File: config.mk
export PLATFORM = asap7
export DESIGN_NAME = sprite_layer_compositor
export DESIGN_NICKNAME = d
export VERILOG_FILES = /design/src/rtl/sprite_layer_compositor.sv
export SDC_FILE = /design/constraint.sdc
export NUM_CORES = 1
export LEC_CHECK = 0
export BUFFER_PORTS_ARGS = -buffer_cell BUFx2_ASAP7_75t_R
export CAP_MARGIN = 20
export CORE_MARGIN = 0.5
export CORE_UTILIZATION = 52
export CORNER = WC
export DETAILED_ROUTE_END_ITERATION = 8
export GPL_ROUTABILITY_DRIVEN = 0
export PLACE_DENSITY_LB_ADDON = 0.3
export SETUP_SLACK_MARGIN = 20.0
export SLEW_MARGIN = 40
export SYNTH_ARGS = -nofsm -noshare
export SYNTH_HDL_FRONTEND = slang
export SYNTH_SLANG_ARGS = --single-unit
export TNS_END_PERCENT = 20
File: constraint.sdc
# times in ps, capacitances in fF
create_clock -name clk -period 471 [get_ports clk]
set_clock_uncertainty 20 [all_clocks]
set_input_delay 47.1 -clock clk [delete_from_list [all_inputs] [get_ports clk]]
set_output_delay 47.1 -clock clk [all_outputs]
set_load 2 [all_outputs]
File: src/rtl/sprite_layer_compositor.sv
// rtl/sprite_layer_compositor.sv - sprite/maze/background pixel compositor with collision and flash
// Two-stage pipeline: stage 1 resolves the sprite priority and maze window, stage 2 picks the final colour.
module sprite_layer_compositor #(
  parameter int          NUM_LAYERS   = 4,
  parameter logic [11:0] TRANS_KEY    = 12'h000,
  parameter int          H_START      = 150,
  parameter int          V_START      = 34,
  parameter int          H_END        = 630,
  parameter int          V_END        = 514,
  parameter int          H_TOTAL      = 800,
  parameter int          V_TOTAL      = 525,
  parameter int          FLASH_FRAMES = 16,
  parameter logic [11:0] FLASH_COLOR  = 12'hFFF
) (
  input  logic                       clk,
  input  logic                       rst,
  input  logic                       bright,
  input  logic [9:0]                 hCount,
  input  logic [9:0]                 vCount,
  input  logic [NUM_LAYERS-1:0]      layer_fill,
  input  logic [12*NUM_LAYERS-1:0]   layer_color,
  input  logic [11:0]                maze_color,
  input  logic [11:0]                background,
  input  logic                       flash_en,
  output logic [11:0]                rgb,
  output logic [NUM_LAYERS-1:0]      collision,
  output logic                       frame_done
);

  localparam int          CNT_W  = $clog2(FLASH_FRAMES) + 1;
  localparam logic [9:0]  H_LO   = 10'(H_START);
  localparam logic [9:0]  H_HI   = 10'(H_END);
  localparam logic [9:0]  V_LO   = 10'(V_START);
  localparam logic [9:0]  V_HI   = 10'(V_END);
  localparam logic [9:0]  H_LAST = 10'(H_TOTAL - 1);
  localparam logic [9:0]  V_LAST = 10'(V_TOTAL - 1);
  localparam logic [CNT_W-1:0] CNT_LAST = CNT_W'(FLASH_FRAMES - 1);

  logic                  s1_bright_q;
  logic [11:0]           s1_spr_col_q, s1_spr_col_d;
  logic                  s1_spr_vld_q, s1_spr_vld_d;
  logic                  s1_win_q, s1_win_d;
  logic [11:0]           s1_maze_q;
  logic [11:0]           s1_bg_q;
  logic [11:0]           rgb_q, rgb_d;
  logic [NUM_LAYERS-1:0] acc_q, acc_d;
  logic [NUM_LAYERS-1:0] collision_q, collision_d;
  logic                  frame_done_q;
  logic [CNT_W-1:0]      cnt_q, cnt_d;
  logic                  phase_q, phase_d;

  logic [NUM_LAYERS-1:0] opaque;
  logic [NUM_LAYERS-1:0] hits;
  logic                  frame_end;

  // Scan from the top layer down so the lowest opaque index is the one left standing.
  always_comb begin
    opaque       = '0;
    s1_spr_col_d = 12'h000;
    s1_spr_vld_d = 1'b0;
    for (int i = NUM_LAYERS - 1; i >= 0; i--) begin
      opaque[i] = layer_fill[i] && (layer_color[12*i +: 12] != TRANS_KEY);
      if (opaque[i]) begin
        s1_spr_col_d = layer_color[12*i +: 12];
        s1_spr_vld_d = 1'b1;
      end
    end
    hits = '0;
    for (int i = 1; i < NUM_LAYERS; i++) begin
      hits[i] = bright && opaque[0] && opaque[i];
    end
  end

  assign s1_win_d  = (hCount >= H_LO) && (hCount <= H_HI) &&
                     (vCount >= V_LO) && (vCount <= V_HI);
  assign frame_end = (hCount == H_LAST) && (vCount == V_LAST);

  always_comb begin
    rgb_d = 12'h000;
    if (!s1_bright_q) begin
      rgb_d = 12'h000;
    end else if (s1_spr_vld_q) begin
      rgb_d = s1_spr_col_q;
    end else if (s1_win_q) begin
      rgb_d = phase_q ? FLASH_COLOR : s1_maze_q;
    end else begin
      rgb_d = s1_bg_q;
    end
  end

  // The frame-end cycle's own hits go straight into the reported value.
  always_comb begin
    acc_d       = acc_q | hits;
    collision_d = collision_q;
    if (frame_end) begin
      acc_d       = '0;
      collision_d = acc_q | hits;
    end
  end

  always_comb begin
    cnt_d   = cnt_q;
    phase_d = phase_q;
    if (!flash_en) begin
      cnt_d   = '0;
      phase_d = 1'b0;
    end else if (frame_end) begin
      if (cnt_q == CNT_LAST) begin
        cnt_d   = '0;
        phase_d = !phase_q;
      end else begin
        cnt_d = cnt_q + CNT_W'(1);
      end
    end
  end

  always_ff @(posedge clk) begin
    if (rst) begin
      s1_bright_q  <= 1'b0;
      s1_spr_col_q <= 12'h000;
      s1_spr_vld_q <= 1'b0;
      s1_win_q     <= 1'b0;
      s1_maze_q    <= 12'h000;
      s1_bg_q      <= 12'h000;
      rgb_q        <= 12'h000;
      acc_q        <= '0;
      collision_q  <= '0;
      frame_done_q <= 1'b0;
      cnt_q        <= '0;
      phase_q      <= 1'b0;
    end else begin
      s1_bright_q  <= bright;
      s1_spr_col_q <= s1_spr_col_d;
      s1_spr_vld_q <= s1_spr_vld_d;
      s1_win_q     <= s1_win_d;
      s1_maze_q    <= maze_color;
      s1_bg_q      <= background;
      rgb_q        <= rgb_d;
      acc_q        <= acc_d;
      collision_q  <= collision_d;
      frame_done_q <= frame_end;
      cnt_q        <= cnt_d;
      phase_q      <= phase_d;
    end
  end

  assign rgb        = rgb_q;
  assign collision  = collision_q;
  assign frame_done = frame_done_q;

endmodule
File: asap7_excerpts/config.mk
# From asap7/config.mk (excerpt)
# The design's config.mk overrides what is set with ?=.
export DONT_USE_CELLS          = *x1p*_ASAP7* *xp*_ASAP7*
export DONT_USE_CELLS          += SDF* ICG*
export PLACE_DENSITY ?= 0.60
export MIN_ROUTING_LAYER       ?= M2
export MIN_CLK_ROUTING_LAYER   ?= M4
export MAX_ROUTING_LAYER       ?= M7
File: asap7_excerpts/tech.lef
# From asap7/lef/asap7_tech_1x_201209.lef (excerpt)
LAYER M1
  TYPE ROUTING ;
  DIRECTION VERTICAL ;
  PITCH 0.036 ;
  WIDTH 0.018 ;
END M1
LAYER M2
  TYPE ROUTING ;
  DIRECTION HORIZONTAL ;
  WIDTH 0.018 ;
  PITCH 0.045 0.036 ;
END M2
LAYER M3
  TYPE ROUTING ;
  DIRECTION VERTICAL ;
  PITCH 0.036 ;
  WIDTH 0.018 ;
END M3
LAYER M4
  TYPE ROUTING ;
  DIRECTION HORIZONTAL ;
  PITCH 0.048 ;
  WIDTH 0.024 ;
END M4
LAYER M5
  TYPE ROUTING ;
  DIRECTION VERTICAL ;
  PITCH 0.048 ;
  WIDTH 0.024 ;
END M5
LAYER M6
  TYPE ROUTING ;
  DIRECTION HORIZONTAL ;
  PITCH 0.064 ;
  WIDTH 0.032 ;
END M6
LAYER M7
  TYPE ROUTING ;
  DIRECTION VERTICAL ;
  PITCH 0.064 ;
  WIDTH 0.032 ;
  TYPE ROUTING ;
  DIRECTION VERTICAL ;
END M7
# From asap7/lef/asap7sc7p5t_28_R_1x_220121a.lef (excerpt)
SITE asap7sc7p5t
  CLASS CORE ;
  SIZE 0.054 BY 0.270 ;
END asap7sc7p5t
File: asap7_excerpts/setRC.tcl
# From asap7/setRC.tcl (excerpt)
# Resistance in kohm and capacitance in fF, per um of wire. Final timing uses extracted values instead.
set_layer_rc -layer M2 -resistance 4.62311E-02 -capacitance 1.84542E-01
set_layer_rc -layer M3 -resistance 3.63251E-02 -capacitance 1.53955E-01
set_layer_rc -layer M4 -resistance 2.03083E-02 -capacitance 1.89434E-01
set_layer_rc -layer M5 -resistance 1.93005E-02 -capacitance 1.71593E-01
set_layer_rc -layer M6 -resistance 1.18619E-02 -capacitance 1.76146E-01
set_layer_rc -layer M7 -resistance 1.25311E-02 -capacitance 1.47030E-01
set_wire_rc -signal -resistance 3.23151E-02 -capacitance 1.73323E-01
set_wire_rc -clock -resistance 5.13971E-02 -capacitance 1.44549E-01
File: asap7_excerpts/cells.lib
/* An excerpt, not the whole library; the values are those that the flow read. It holds, for a
   selection of cell families, the type with the most instances after synthesis of the first run.
   Some cells of the worst setup path after layout of the first run are included. Some of that
   path's arcs have their delay table, in full. The other tables are samples, cut to their first
   index points. All files have the units and conditions of the first. Everything else is left out.
   */
/* asap7/lib/NLDM/asap7sc7p5t_INVBUF_RVT_SS_nldm_220122.lib.gz */
library (asap7sc7p5t_INVBUF_RVT_SS_nldm_211120) {
  delay_model : table_lookup;
  capacitive_load_unit (1,ff);
  leakage_power_unit : "1pW";
  time_unit : "1ps";
  voltage_unit : "1V";
  nom_temperature : 100;
  nom_voltage : 0.63;
  operating_conditions (PVT_0P63V_100C) {
    process : 1;
    temperature : 100;
    voltage : 0.63;
  }
  lu_table_template (delay_template_7x7_x1) {
    variable_1 : input_net_transition;
    variable_2 : total_output_net_capacitance;
  }
  cell (BUFx2_ASAP7_75t_R) {
    area : 0.0729;
    leakage_power () {
      value : 1885.9;
    }
    pin (Y) {
      direction : output;
      function : "A";
      timing () {
        related_pin : "A";
        timing_sense : positive_unate;
        timing_type : combinational;
        cell_rise (delay_template_7x7_x1) {
          index_1 ("5, 10, 20, 40, 80, 160, 320");
          index_2 ("1.44, 2.88, 5.76, 11.52, 23.04, 46.08, 92.16");
          values ( \
            "24.4071, 29.7048, 39.3654, 58.0474, 95.0163, 168.819, 316.285", \
            "26.3042, 31.6256, 41.1868, 59.9505, 96.839, 170.67, 318.201", \
            "29.897, 35.1704, 44.8399, 63.53, 100.531, 174.337, 321.807", \
            "36.702, 41.9959, 51.6744, 70.2806, 107.291, 181.112, 328.579", \
            "46.8935, 52.3365, 62.1418, 80.8792, 117.768, 191.583, 339.081", \
            "60.9308, 66.7068, 76.5867, 95.437, 132.318, 205.994, 353.48", \
            "79.8397, 86.3696, 96.8407, 115.442, 152.355, 226.391, 373.977" \
          );
        }
      }
    }
    pin (A) {
      direction : input;
      capacitance : 0.5065;
    }
  }
  cell (INVx1_ASAP7_75t_R) {
    area : 0.04374;
    leakage_power () {
      value : 707.158;
    }
    pin (Y) {
      direction : output;
      function : "!A";
    }
    pin (A) {
      direction : input;
      capacitance : 0.578766;
    }
  }
}
/* asap7/lib/NLDM/asap7sc7p5t_OA_RVT_SS_nldm_211120.lib.gz */
library (asap7sc7p5t_OA_RVT_SS_nldm_211120) {
  lu_table_template (delay_template_7x7_x1) {
    variable_1 : input_net_transition;
    variable_2 : total_output_net_capacitance;
  }
  cell (OAI21x1_ASAP7_75t_R) {
    area : 0.11664;
    pin (Y) {
      direction : output;
      function : "(!A1 * !A2) + (!B)";
      timing () {
        related_pin : "A2";
        timing_sense : negative_unate;
        timing_type : combinational;
        cell_fall (delay_template_7x7_x1) {
          index_1 ("5, 10, 20, 40, 80, 160, 320");
          index_2 ("0.72, 1.44, 2.88, 5.76, 11.52, 23.04, 46.08");
          values ( \
            "10.9472, 14.1369, 20.4552, 33.0275, 58.1278, 108.28, 208.552", \
            "12.3579, 15.5577, 21.8697, 34.47, 59.5622, 109.704, 209.95", \
            "14.9205, 18.25, 24.5321, 37.1609, 62.2959, 112.46, 212.663", \
            "18.8855, 22.7291, 29.7873, 42.5537, 67.5374, 117.713, 217.985", \
            "24.6344, 29.6402, 38.1555, 52.697, 78.3975, 128.618, 228.891", \
            "32.2809, 39.1273, 50.472, 68.7485, 98.4103, 150.549, 250.888", \
            "42.4295, 51.7722, 67.3985, 91.4847, 128.525, 189.659, 293.727" \
          );
        }
      }
    }
    pin (A1) {
      direction : input;
      capacitance : 1.02824;
    }
    pin (A2) {
      direction : input;
      capacitance : 0.874367;
    }
    pin (B) {
      direction : input;
      capacitance : 1.16756;
    }
  }
}
/* asap7/lib/NLDM/asap7sc7p5t_SEQ_RVT_SS_nldm_220123.lib */
library (asap7sc7p5t_SEQ_RVT_SS_nldm_220123) {
  power_lut_template (passive_power_template_7x1) {
    variable_1 : input_transition_time;
  }
  cell (DFFHQNx1_ASAP7_75t_R) {
    area : 0.2916;
    leakage_power () {
      value : 3148.24;
    }
    pin (QN) {
      direction : output;
      function : "IQN";
    }
    pin (CLK) {
      direction : input;
      capacitance : 0.446638;
      internal_power () {
        when : "(!D * !QN)";
        fall_power (passive_power_template_7x1) {
          index_1 ("5, 10, 20");
          values ( \
            "0.451302, 0.449199, 0.445102" \
          );
        }
      }
    }
    pin (D) {
      direction : input;
      capacitance : 0.524726;
    }
    ff (IQN,IQNN) {
      clocked_on : "CLK";
      next_state : "!D";
    }
  }
}
/* asap7/lib/NLDM/asap7sc7p5t_SIMPLE_RVT_SS_nldm_211120.lib.gz */
library (asap7sc7p5t_SIMPLE_RVT_SS_nldm_211120) {
  lu_table_template (delay_template_7x7_x1) {
    variable_1 : input_net_transition;
    variable_2 : total_output_net_capacitance;
  }
  power_lut_template (power_template_7x7_x1) {
    variable_1 : input_transition_time;
    variable_2 : total_output_net_capacitance;
  }
  cell (AND2x2_ASAP7_75t_R) {
    area : 0.08748;
    leakage_power () {
      value : 2258.46;
    }
    pin (Y) {
      direction : output;
      function : "(A * B)";
    }
    pin (A) {
      direction : input;
      capacitance : 0.447496;
    }
    pin (B) {
      direction : input;
      capacitance : 0.490388;
    }
  }
  cell (NAND2x1_ASAP7_75t_R) {
    area : 0.08748;
    leakage_power () {
      value : 1019.9;
    }
    pin (Y) {
      direction : output;
      function : "(!A) + (!B)";
      internal_power () {
        related_pin : "B";
        rise_power (power_template_7x7_x1) {
          index_1 ("5, 10");
          index_2 ("0.72, 1.44, 2.88");
          values ( \
            "0.154834, 0.159677, 0.1632", \
            "0.148475, 0.154539, 0.158739" \
          );
        }
      }
    }
    pin (A) {
      direction : input;
      capacitance : 0.924899;
    }
    pin (B) {
      direction : input;
      capacitance : 0.924444;
    }
  }
  cell (OR3x1_ASAP7_75t_R) {
    area : 0.08748;
    pin (Y) {
      direction : output;
      function : "(A) + (B) + (C)";
      timing () {
        related_pin : "B";
        timing_sense : positive_unate;
        timing_type : combinational;
        cell_fall (delay_template_7x7_x1) {
          index_1 ("5, 10, 20, 40, 80, 160, 320");
          index_2 ("0.72, 1.44, 2.88, 5.76, 11.52, 23.04, 46.08");
          values ( \
            "42.4077, 47.9222, 56.9502, 72.4398, 101.04, 156.972, 268.35", \
            "43.5176, 49.032, 58.0555, 73.559, 102.169, 158.074, 269.471", \
            "45.6194, 51.1394, 60.1678, 75.676, 104.29, 160.214, 271.598", \
            "49.9718, 55.5064, 64.4964, 80.0209, 108.62, 164.55, 275.939", \
            "57.4705, 63.2275, 72.5394, 88.192, 116.881, 172.776, 284.184", \
            "68.266, 74.3146, 83.9435, 100.062, 129.31, 185.488, 296.961", \
            "84.5039, 91.0734, 101.278, 117.925, 147.395, 203.894, 316.015" \
          );
        }
      }
    }
    pin (A) {
      direction : input;
      capacitance : 0.549179;
    }
    pin (B) {
      direction : input;
      capacitance : 0.510903;
    }
    pin (C) {
      direction : input;
      capacitance : 0.511424;
    }
  }
}
== Word level (Yosys, flattened, before mapping) ==
Index checks and enable logic that the tools add are counted.
Widths: inputs -> output; s select.
Word-level totals
  flip-flop bits (word level): 66
  input bits: 100
  output and inout port bits: 17
  word-level logic and storage cells: 56
Cells by class
  add/subtract/negate cells: 1
  magnitude comparators: 4
  equal/unequal tests: 3
  mux-type cells: 12
  bitwise gates (word level): 3
  reductions and logical operators: 21
Operators with widths (number)
  $mux 12: 7
  $reduce_bool 12->1: 4
  $eq 10x10->1 const B: 2
  $le 10x10->1 const B: 2
  $logic_and 1x1->1: 12
  $ge 10x6->1 const B: 1
  $ge 10x8->1 const B: 1
  $reduce_or 2->1: 3
  $add 5x1->5 const B: 1
  $eq 5x4->1 const B: 1
  $mux 5: 1
  $mux 1: 4
  $or 4x4->4: 1
  $not 1->1: 2
  $reduce_and 2->1: 1
  $logic_not 1->1: 1

== Logic depth before layout (Yosys ltp) ==
Gate-level depths: netlist of the first run.
  word-level depth: 6
  depth in mapped cells: 7
  mapped depth without buffers: 5

== Least setup slack after synthesis of the first run ==
OpenSTA, ideal clock, no wires.
  path kind: input to register
  start: input port vCount[4]
  end: register cnt_q[2]
  data arrival time: 373.1 ps
  required time: 424.2 ps
  setup slack: 51.0 ps
  cell stages on the path: 6
  buffers on the path: 1
  cell sequence: OR5x2 > OR5x1 > OR3x2 > OAI21x1 > OA211x2 > BUFx6f
On the way
  longest elaborated chain between the ends: 2
RTL lines
  start: declaration: line 19  | input logic [9:0] vCount,
  $eq 10x10->1: line 76  | assign frame_end = (hCount == H_LAST) && (vCount == V_LAST);
  $logic_and 1x1->1: line 76
  end signal: assignment: line 142  | cnt_q <= cnt_d;
  end: declaration: line 49  | logic [CNT_W-1:0] cnt_q, cnt_d;
No other way between the ends.
A chain may end at the register's enable or synchronous reset.

== Final worst setup path of the first run ==
  start: input port layer_color[11]
  end: register s1_spr_col_q[2]
On the way
  longest elaborated chain between the ends: 3
RTL lines
  start: declaration: line 21  | input logic [12*NUM_LAYERS-1:0] layer_color,
  $reduce_bool 12->1: line 62  | opaque[i] = layer_fill[i] && (layer_color[12*i +: 12] != TRANS_KEY);
  $logic_and 1x1->1: line 62
  $mux 12: line 63  | if (opaque[i]) begin
  end signal: assignment: line 133  | s1_spr_col_q <= s1_spr_col_d;
  end: declaration: line 40  | logic [11:0] s1_spr_col_q, s1_spr_col_d;
No other way between the ends.

== The excerpt's cells in the synthesized netlist of the first run ==
Cells by type
  DFFHQNx1: number 64, area 18.662 µm²
  NAND2x1: number 45, area 3.937 µm²
  INVx1: number 37, area 1.618 µm²
  AND2x2: number 33, area 2.887 µm²
  BUFx2: number 31, area 2.260 µm²
  OAI21x1: number 13, area 1.516 µm²
  OR3x1: number 8, area 0.700 µm²
  types not in the excerpt (25): number 134, area 15.105 µm²
  all cells: number 365, area 46.685 µm²

== Slew, load and delay along the final worst setup path of the first run ==
Loads are pin plus wire capacitance. Wire resistance can move a delay away from a plain table lookup.
Start of the path
  path kind: input to register
  input arrival: 47.1 ps
Arc by arc
  BUFx2: timing arc A->Y, edge in and out fall->fall, wire delay to the input 0.0 ps, input slew 0.1 ps, load capacitance 0.57 fF, cell delay 23.2 ps, output arrival 70.4 ps
  BUFx2: timing arc A->Y, edge in and out fall->fall, wire delay to the input 0.0 ps, input slew 10.6 ps, load capacitance 0.75 fF, cell delay 27.3 ps, output arrival 97.7 ps
  BUFx2: timing arc A->Y, edge in and out fall->fall, wire delay to the input 0.1 ps, input slew 11.4 ps, load capacitance 1.73 fF, cell delay 30.6 ps, output arrival 128.4 ps
  OR4x1: timing arc A->Y, edge in and out fall->fall, wire delay to the input 0.4 ps, input slew 16.6 ps, load capacitance 1.74 fF, cell delay 60.1 ps, output arrival 189.0 ps
  OR3x1: timing arc B->Y, edge in and out fall->fall, wire delay to the input 0.2 ps, input slew 33.5 ps, load capacitance 1.02 fF, cell delay 50.8 ps, output arrival 240.0 ps
  NAND2x1: timing arc B->Y, edge in and out fall->rise, wire delay to the input 0.0 ps, input slew 21.8 ps, load capacitance 11.87 fF, cell delay 89.7 ps, output arrival 329.7 ps
  OAI21x1: timing arc A2->Y, edge in and out rise->fall, wire delay to the input 1.0 ps, input slew 186.8 ps, load capacitance 1.24 fF, cell delay 39.2 ps, output arrival 369.9 ps
  AOI211x1: timing arc C->Y, edge in and out fall->rise, wire delay to the input 0.2 ps, input slew 46.1 ps, load capacitance 0.82 fF, cell delay 29.1 ps, output arrival 399.2 ps
  BUFx2: timing arc A->Y, edge in and out rise->rise, wire delay to the input 0.1 ps, input slew 46.2 ps, load capacitance 0.63 fF, cell delay 35.3 ps, output arrival 434.5 ps
At the end point
  data arrival time: 434.6 ps
  required time: 518.8 ps
  setup slack: 84.2 ps

==> results of run 1 <==
[power breakdown]
part	internal, mW	switching, mW
combinational	0.0336	0.0264
sequential	0.131	0.00159
clock	0.0492	0.0442
total	0.214	0.0722
[sequential cells by signal (all words and copies together), names as in the netlist]
signal and count:
phase_q 1, collision 3, s1_spr_col_q 12, s1_spr_vld_q 1, s1_maze_q 12, rgb 12, cnt_q 5, s1_bg_q 12
acc_q 3, frame_done 1, s1_bright_q 1, s1_win_q 1
[cell families (layout without fill, tap and decap cells)]
group | count (synthesis) | count (layout)
flops | 64 | 64
other cells | 1 | 1
buf+inv | 70 | 288
xor+xnor | 1 | 1
simple gates | 146 | 146
compound gates | 83 | 83
[through the flow]
step	setup WS (ps)	instances	utilization, %
global placement	34.14	522	63.86
global route	85.66	651	75.49
detailed placement	30.57	522	63.86
CTS	105.5	637	74.31
finish	84.19	651	75.49
floorplan	51.01	365	-
[layer usage]
metal  share of wire (%)  wire length (um)  GRT usage, %
M5                   5.0                51         5.113
M7                     0                 0             0
M2                    35               359         24.19
M4                   7.7                78         3.497
M3                    52               529         24.67
M6                     0                 0             0
[layout make-up]
type | instances | area, um2
multi-input combinational | 230 | 23.90
fill | 424 | 21.14
sequential | 64 | 18.66
timing repair buffer | 234 | 17.06
tap | 68 | 1.983
inverter | 38 | 1.677
clock buffer | 13 | 1.575
clock inverter | 3 | 0.2187
tie | 1 | 0.04374
[worst max-delay path, stage by stage]
cell	delay, ps
BUFx2	23
BUFx2	27
BUFx2	31
OR4x1	60
OR3x1	51
NAND2x1	90
OAI21x1	39
AOI211x1	29
BUFx2	35
[cell usage in the layout (no fill, tap or decap), types with 3 or more instances in the layout]
master and count:
AND3x1 20, DFFHQNx1 64, OA31x2 3, OR2x2 3, NAND2x1 45, INVx1 37, AOI221x1 3, OR3x1 8
OA21x2 7, INVx3 3, BUFx2 244, AOI21x1 4, OAI22x1 4, NOR3x1 4, OAI21x1 13, AO21x1 18
OA211x2 21, AOI211x1 6, AND2x2 33, NOR2x1 9, OR5x1 3, OR4x1 14
[worst min path at each step]
stage	end
detailed placement	s1_bg_q[2]$_SDFF_PP0_
global placement	s1_bg_q[1]$_SDFF_PP0_
global route	s1_bg_q[5]$_SDFF_PP0_
finish	s1_maze_q[7]$_SDFF_PP0_
CTS	s1_bg_q[1]$_SDFF_PP0_
floorplan	s1_spr_col_q[3]$_SDFF_PP0_
==> metrics.txt, run 1 <==
# TYPE chip_impl_metric gauge
chip_impl_metric{name="post-synth-top-area-fraction",unit="%"} 39.98
chip_impl_metric{name="finalCritPeriodShare",unit="%"} 82.12
chip_impl_metric{name="synth.ff_latch_count",unit=""} 64
chip_impl_metric{name="timing_hold_violations_final",unit=""} 0
chip_impl_metric{name="fin_nets",unit=""} 678
chip_impl_metric{name="grt_first_pass_wirelength",unit="um"} 1662
chip_impl_metric{name="postCtsHoldBufs",unit=""} 99
chip_impl_metric{name="synth-async-reset-ratio",unit="%"} 0
chip_impl_metric{name="worst_hold_slack",unit="ps"} 8.614
chip_impl_info{name="cp_startpoint_kind",value="primary input"} 1
chip_impl_info{name="synthDominantAreaCellType",value="DFFHQNx1"} 1
chip_impl_metric{name="numClockSinks",unit=""} 64
chip_impl_metric{name="floorplan.initialDensity",unit="%"} 54.12
chip_impl_metric{name="yosys.cell_types.count",unit=""} 32
chip_impl_metric{name="route.detailed.drc",unit=""} 0
chip_impl_metric{name="max_cap_violations",unit=""} 0
chip_impl_info{name="worstHoldPathType",value="primary input to register"} 1
chip_impl_info{name="yosys-top-cells-count",value="DFFHQNx1 (64), NAND2x1 (45), INVx1 (37)"} 1
chip_impl_metric{name="cts_made_buffers",unit=""} 9
chip_impl_metric{name="fin_total_pwr",unit="mW"} 0.2865
chip_impl_metric{name="rows",unit=""} 34
chip_impl_metric{name="placedInstanceArea",unit="um2"} 55.08
chip_impl_metric{name="critical_path.max_fanout",unit=""} 13
chip_impl_metric{name="synthSimpleGateAreaFrac",unit="%"} 28.98
chip_impl_metric{name="synth_sequential_area_ratio",unit="%"} 39.98
chip_impl_info{name="hold_start",value="maze_color[7]"} 1
chip_impl_metric{name="setup_tns",unit="ps"} 0
chip_impl_metric{name="yosys.area_share.adder",unit="%"} 0
chip_impl_metric{name="mean_instance_size_in_the_synthesized_netlist",unit="um2"} 0.1279
chip_impl_metric{name="period_needed",unit="ps"} 386.8
chip_impl_info{name="critical_register_to_register_path_startpoint",value="phase_q$_SDFFE_PP0P_"} 1
chip_impl_info{name="dominantRegCellSynth",value="DFFHQNx1"} 1
chip_impl_metric{name="avg_vias_per_cell",unit=""} 6.149
chip_impl_metric{name="synth_compound_gate_area_share",unit="%"} 21.86
chip_impl_info{name="most_frequent_cell_after_synthesis",value="DFFHQNx1"} 1
chip_impl_metric{name="num_vias",unit=""} 4003
chip_impl_info{name="cts_tree",value="done"} 1
chip_impl_metric{name="drt-wirelength-per-cell",unit="um"} 1.564
chip_impl_metric{name="cts-root-to-sink-buffers",unit=""} 2
chip_impl_metric{name="post_cts.repair.setup_buffers",unit=""} 0
chip_impl_metric{name="max_slew_margin_vs_limit",unit="%"} 41.61
chip_impl_metric{name="syn_inst",unit=""} 365
chip_impl_metric{name="worst_slew_pin_slew",unit="ps"} 186.9
chip_impl_metric{name="reg2regPathDepth",unit=""} 4
chip_impl_metric{name="worst_ir_drop_vdd",unit="uV"} 2019
chip_impl_metric{name="drive_gt1_share",unit="%"} 55.57
chip_impl_metric{name="placement.io_buffers",unit=""} 115
chip_impl_info{name="timing.setup.critical_path_class",value="primary input to register"} 1
chip_impl_metric{name="yosysWarningCount",unit=""} 1
chip_impl_metric{name="ff_to_ff_setup_slack",unit="ps"} 124
chip_impl_metric{name="postRouteWirelength",unit="um"} 1018
chip_impl_metric{name="final_design_area_no_fill",unit="um2"} 65.11
chip_impl_metric{name="design.core.area",unit="um2"} 86.26
chip_impl_info{name="first_element_of_the_critical_path",value="layer_color[11]"} 1
chip_impl_metric{name="first_pass_iters",unit=""} 4
chip_impl_metric{name="cellPowerDensity",unit="mW/mm2"} 4401
chip_impl_metric{name="synth_xor_xnor_area_share",unit="%"} 0.3435
chip_impl_metric{name="cp.arrival",unit="ps"} 435
chip_impl_metric{name="post_cts_resize_count",unit=""} 0
chip_impl_metric{name="p_leak",unit="nW"} 744.9
chip_impl_metric{name="antenna_left",unit=""} 0
chip_impl_info{name="grt_setup_unrepaired",value="no"} 1
chip_impl_info{name="synth_comb_area_leader",value="simple AND/OR/NAND/NOR gates"} 1
chip_impl_metric{name="global_route.usage.total",unit="%"} 11.79
chip_impl_info{name="setup.worst_path.end_class",value="register"} 1
chip_impl_metric{name="synthesis.nets",unit=""} 465
chip_impl_metric{name="die-width",unit="um"} 10.48
chip_impl_metric{name="cp_required",unit="ps"} 519
chip_impl_metric{name="synthesis.area",unit="um2"} 46.69
chip_impl_metric{name="drv_slew",unit=""} 0
chip_impl_info{name="clock-root-buffer",value="BUFx2"} 1
chip_impl_metric{name="holdPathStages",unit=""} 4
chip_impl_metric{name="clock_tree.htree_level_count",unit=""} 3
chip_impl_metric{name="setup_viol",unit=""} 0
chip_impl_metric{name="worst_setup_hold_path_clk_slew",unit="ps"} 49
chip_impl_metric{name="height_of_the_chip",unit="um"} 10.48
chip_impl_info{name="synthTopCellsByArea",value="DFFHQNx1 (40%), NAND2x1 (8.4%), AND2x2 (6.2%), OA211x2 (5.2%), BUFx2 (4.8%)"} 1
chip_impl_metric{name="grt_start_max_net_pins",unit=""} 26
chip_impl_metric{name="area.growth.synth_to_final",unit="%"} 39.48
chip_impl_metric{name="clkLatencyLatePin",unit="ps"} 94
chip_impl_info{name="critPathCapture",value="s1_spr_col_q[2]$_SDFF_PP0_"} 1
chip_impl_metric{name="antenna_cells_inserted",unit=""} 0
chip_impl_info{name="outcome",value="completed"} 1
chip_impl_metric{name="die-area",unit="um2"} 109.7
chip_impl_metric{name="detailedPlacementHpwl",unit="um"} 709.9
chip_impl_metric{name="grt_pass1_vias",unit=""} 3988
chip_impl_metric{name="clock.fmax",unit="GHz"} 2.585
chip_impl_metric{name="i_o_pin_count",unit=""} 117
chip_impl_metric{name="globalRouteOverflowTotal",unit=""} 0
chip_impl_info{name="r2r_end",value="rgb[10]$_SDFF_PP0_"} 1
chip_impl_metric{name="drt_first_iter_violations",unit=""} 100
Power figures use the tool's default switching activity.
==> run 2, diff against run 1 <==
ABC_AREA = 1   (was unset)
CORE_UTILIZATION = 53   (was 52)
clock period = 400 ps   (was 471 ps; I/O delays follow)
==> run 2 against run 1 <==
  * Global-route usage is 0.32 points lower
  * Via count is 6.9% higher
  * Flip-flop and latch count is the same
  * Routed wire length up 7.6%
  * Critical path type is now register to register
  * Highest routed layer unchanged
==> metrics.txt, run 2 <==
# TYPE chip_impl_metric gauge
chip_impl_metric{name="area.growth.synth_to_final",unit="%"} 40.37
chip_impl_metric{name="clkLatencyLatePin",unit="ps"} 93
chip_impl_metric{name="grt_first_pass_wirelength",unit="um"} 1801
chip_impl_metric{name="cts_made_buffers",unit=""} 9
chip_impl_metric{name="postRouteWirelength",unit="um"} 1095
chip_impl_metric{name="fillCellCount",unit=""} 479
chip_impl_metric{name="drv_slew",unit=""} 0
chip_impl_metric{name="height_of_the_chip",unit="um"} 10.83
chip_impl_metric{name="synth.ff_latch_count",unit=""} 64
chip_impl_info{name="cp_startpoint_kind",value="register"} 1
chip_impl_metric{name="floorplan.initialDensity",unit="%"} 53.94
chip_impl_info{name="timing.setup.critical_path_class",value="register to register"} 1
chip_impl_metric{name="die-area",unit="um2"} 117.4
chip_impl_metric{name="wl_m2",unit="um"} 383
chip_impl_metric{name="i_o_pin_count",unit=""} 117
chip_impl_metric{name="mean_instance_size_in_the_synthesized_netlist",unit="um2"} 0.1217
chip_impl_metric{name="synth-async-reset-ratio",unit="%"} 0
chip_impl_metric{name="synthesis.nets",unit=""} 521
chip_impl_metric{name="numClockSinks",unit=""} 64
chip_impl_info{name="synthTopCellsByArea",value="DFFHQNx1 (36%), AOI21x1 (13%), NAND2x1 (7.9%), NOR2x1 (7.7%), AND2x2 (6.1%)"} 1
chip_impl_metric{name="drt-wirelength-per-cell",unit="um"} 1.488
chip_impl_metric{name="placedInstanceArea",unit="um2"} 61.10
chip_impl_metric{name="drive_gt1_share",unit="%"} 48.95
chip_impl_metric{name="syn_inst",unit=""} 421
chip_impl_metric{name="yosys.area_share.adder",unit="%"} 0
chip_impl_metric{name="detailedPlacementHpwl",unit="um"} 785.6
chip_impl_metric{name="critical_path.max_fanout",unit=""} 13
chip_impl_metric{name="cp.arrival",unit="ps"} 391
chip_impl_metric{name="worst_slew_pin_slew",unit="ps"} 132.3
chip_impl_info{name="yosys-top-cells-count",value="INVx1 (67), DFFHQNx1 (64), AOI21x1 (56)"} 1
chip_impl_metric{name="clock_tree.htree_level_count",unit=""} 3
chip_impl_metric{name="fin_total_pwr",unit="mW"} 0.3478
chip_impl_metric{name="die-width",unit="um"} 10.83
chip_impl_info{name="synthDominantAreaCellType",value="DFFHQNx1"} 1
chip_impl_metric{name="worst_ir_drop_vdd",unit="uV"} 2368
chip_impl_metric{name="cellPowerDensity",unit="mW/mm2"} 4835
chip_impl_metric{name="timing_hold_violations_final",unit=""} 0
chip_impl_metric{name="cp_required",unit="ps"} 445
chip_impl_metric{name="yosysWarningCount",unit=""} 1
chip_impl_info{name="dominantRegCellSynth",value="DFFHQNx1"} 1
chip_impl_metric{name="register_cell_area_after_layout",unit="um2"} 18.66
chip_impl_metric{name="finalCritPeriodShare",unit="%"} 86.49
chip_impl_info{name="clock-root-buffer",value="BUFx2"} 1
chip_impl_info{name="setup.worst_path.end_class",value="register"} 1
chip_impl_metric{name="rows",unit=""} 36
chip_impl_metric{name="fin_nets",unit=""} 761
chip_impl_info{name="worstHoldPathType",value="primary input to register"} 1
chip_impl_metric{name="clock.fmax",unit="GHz"} 2.890
chip_impl_metric{name="finish.utilization",unit="%"} 75.72
chip_impl_metric{name="yosys.cell_types.count",unit=""} 24
chip_impl_metric{name="globalRouteOverflowTotal",unit=""} 0
chip_impl_metric{name="synth_sequential_area_ratio",unit="%"} 36.42
chip_impl_info{name="cts_tree",value="done"} 1
chip_impl_metric{name="synthSimpleGateAreaFrac",unit="%"} 27.00
chip_impl_info{name="grt_setup_unrepaired",value="no"} 1
chip_impl_metric{name="first_pass_iters",unit=""} 4
chip_impl_metric{name="grt_pass1_vias",unit=""} 4276
chip_impl_info{name="most_frequent_cell_after_synthesis",value="INVx1"} 1
chip_impl_metric{name="antenna_left",unit=""} 0
chip_impl_info{name="outcome",value="completed"} 1
chip_impl_metric{name="post_cts.repair.setup_buffers",unit=""} 0
chip_impl_metric{name="post-synth-top-area-fraction",unit="%"} 36.42
chip_impl_metric{name="setup_viol",unit=""} 0
chip_impl_metric{name="route.detailed.drc",unit=""} 0
chip_impl_metric{name="wl_m4",unit="um"} 79
chip_impl_metric{name="grt_start_max_net_pins",unit=""} 31
chip_impl_metric{name="p_leak",unit="nW"} 804.2
chip_impl_metric{name="max_cap_violations",unit=""} 0
chip_impl_metric{name="synth_xor_xnor_area_share",unit="%"} 1.252
chip_impl_metric{name="drt_first_iter_violations",unit=""} 58
chip_impl_info{name="commonest_cells_after_routing_fill_and_taps_aside",value="BUFx2 (252), INVx1 (65), DFFHQNx1 (64)"} 1
chip_impl_metric{name="setup_tns",unit="ps"} 0
chip_impl_metric{name="design.core.area",unit="um2"} 95.00
chip_impl_info{name="final_common_cell",value="BUFx2"} 1
chip_impl_metric{name="period_needed",unit="ps"} 346.0
chip_impl_metric{name="global_route.usage.total",unit="%"} 11.47
chip_impl_metric{name="antenna_cells_inserted",unit=""} 0
chip_impl_metric{name="final_design_area_no_fill",unit="um2"} 71.94
chip_impl_metric{name="routed_length_on_m3",unit="um"} 601
chip_impl_metric{name="avg_vias_per_cell",unit=""} 5.815
chip_impl_metric{name="synth_compound_gate_area_share",unit="%"} 26.51
chip_impl_metric{name="placement.io_buffers",unit=""} 115
chip_impl_metric{name="max_slew_margin_vs_limit",unit="%"} 58.65
chip_impl_metric{name="num_vias",unit=""} 4280
chip_impl_metric{name="cts-root-to-sink-buffers",unit=""} 2
chip_impl_metric{name="synthesis.area",unit="um2"} 51.25
chip_impl_info{name="synth_comb_area_leader",value="simple AND/OR/NAND/NOR gates"} 1
chip_impl_metric{name="worst_setup_hold_path_clk_slew",unit="ps"} 51
chip_impl_metric{name="multiInputGateArea",unit="um2"} 28.07
## run 2: cell types whose count changed after synthesis, sizes merged, moves of 8 or more
cell,change
AND3,-13
INV,+31
BUF,-13
OR4,-14
OA211,-8
AOI21,+52
NOR2,+36
## run 2: worst max-delay path, cell delays in order, from the launching register on
cell and delay (ps):
DFFHQNx1 80, BUFx2 76, INVx2 57, OA211x2 65, AOI211x1 23
## run 2: cell families (layout without fill, tap and decap cells)
kind of cell           Yosys count  after routing
XOR/XNOR                         4              4
AO/OA/AOI/OAI                  113            113
other                            1              1
AND/OR/NAND/NOR                151            151
flip-flops                      64             64
buffers and inverters           88            331
## run 2: path summary, 6_finish.rpt
check / startpoint / end / slack [ps] / cells past startpoint
setup / recovery: s1_win_q$_SDFF_PP0_ / rgb[1]$_SDFF_PP0_ / 54 / 4
hold / removal: maze_color[10] / s1_maze_q[10]$_SDFF_PP0_ / 5 / 4
setup reg to reg: s1_win_q$_SDFF_PP0_ / rgb[1]$_SDFF_PP0_ / 54 / 4
hold reg to reg: s1_spr_col_q[0]$_SDFF_PP0_ / rgb[0]$_SDFF_PP0_ / 46 / 1
## run 2: layer usage
layer	part of all wire (%)	track usage, %	up-vias
M1	-	-	1815
M2	35	23.83	2176
M3	55	25.42	225
M4	7.2	3.452	64
M5	2.8	2.601	0
M6	0	0	0
M7	0	0	-
## run 2: report_power, final
part	switching, mW	internal, mW	total, mW	leakage (nW)
clock network	0.0492	0.0652	0.114	33.0
logic	0.0362	0.0398	0.0765	595
registers	0.00289	0.154	0.157	176
## run 2: repair_timing
item	4_1_cts	5_1_grt
endpoints found under the hold margin	44	17
endpoints found under the setup margin	0	12
gates resized for setup	0	1
hold buffers	103	18
## run 2: layout make-up
class                           instances  area share, %
Sequential cell                        64          25.94
Inverter                               69          4.297
Tie cell                                1        0.06080
Clock buffer                           14          2.533
Tap cell                               72          2.919
Multi-Input combinational cell        268          39.02
Timing Repair Buffer                  248          25.23
## run 2: stage by stage
stage          cells  setup WS [ps]  hold slack, ps
5_1_grt          736          44.16          0.2480
2_1_floorplan    421          71.78           30.80
6_report         736          54.03           5.027
3_3_place_gp     599          36.71           56.87
3_5_place_dp     599          32.17           56.99
4_1_cts          716          26.32         0.02189
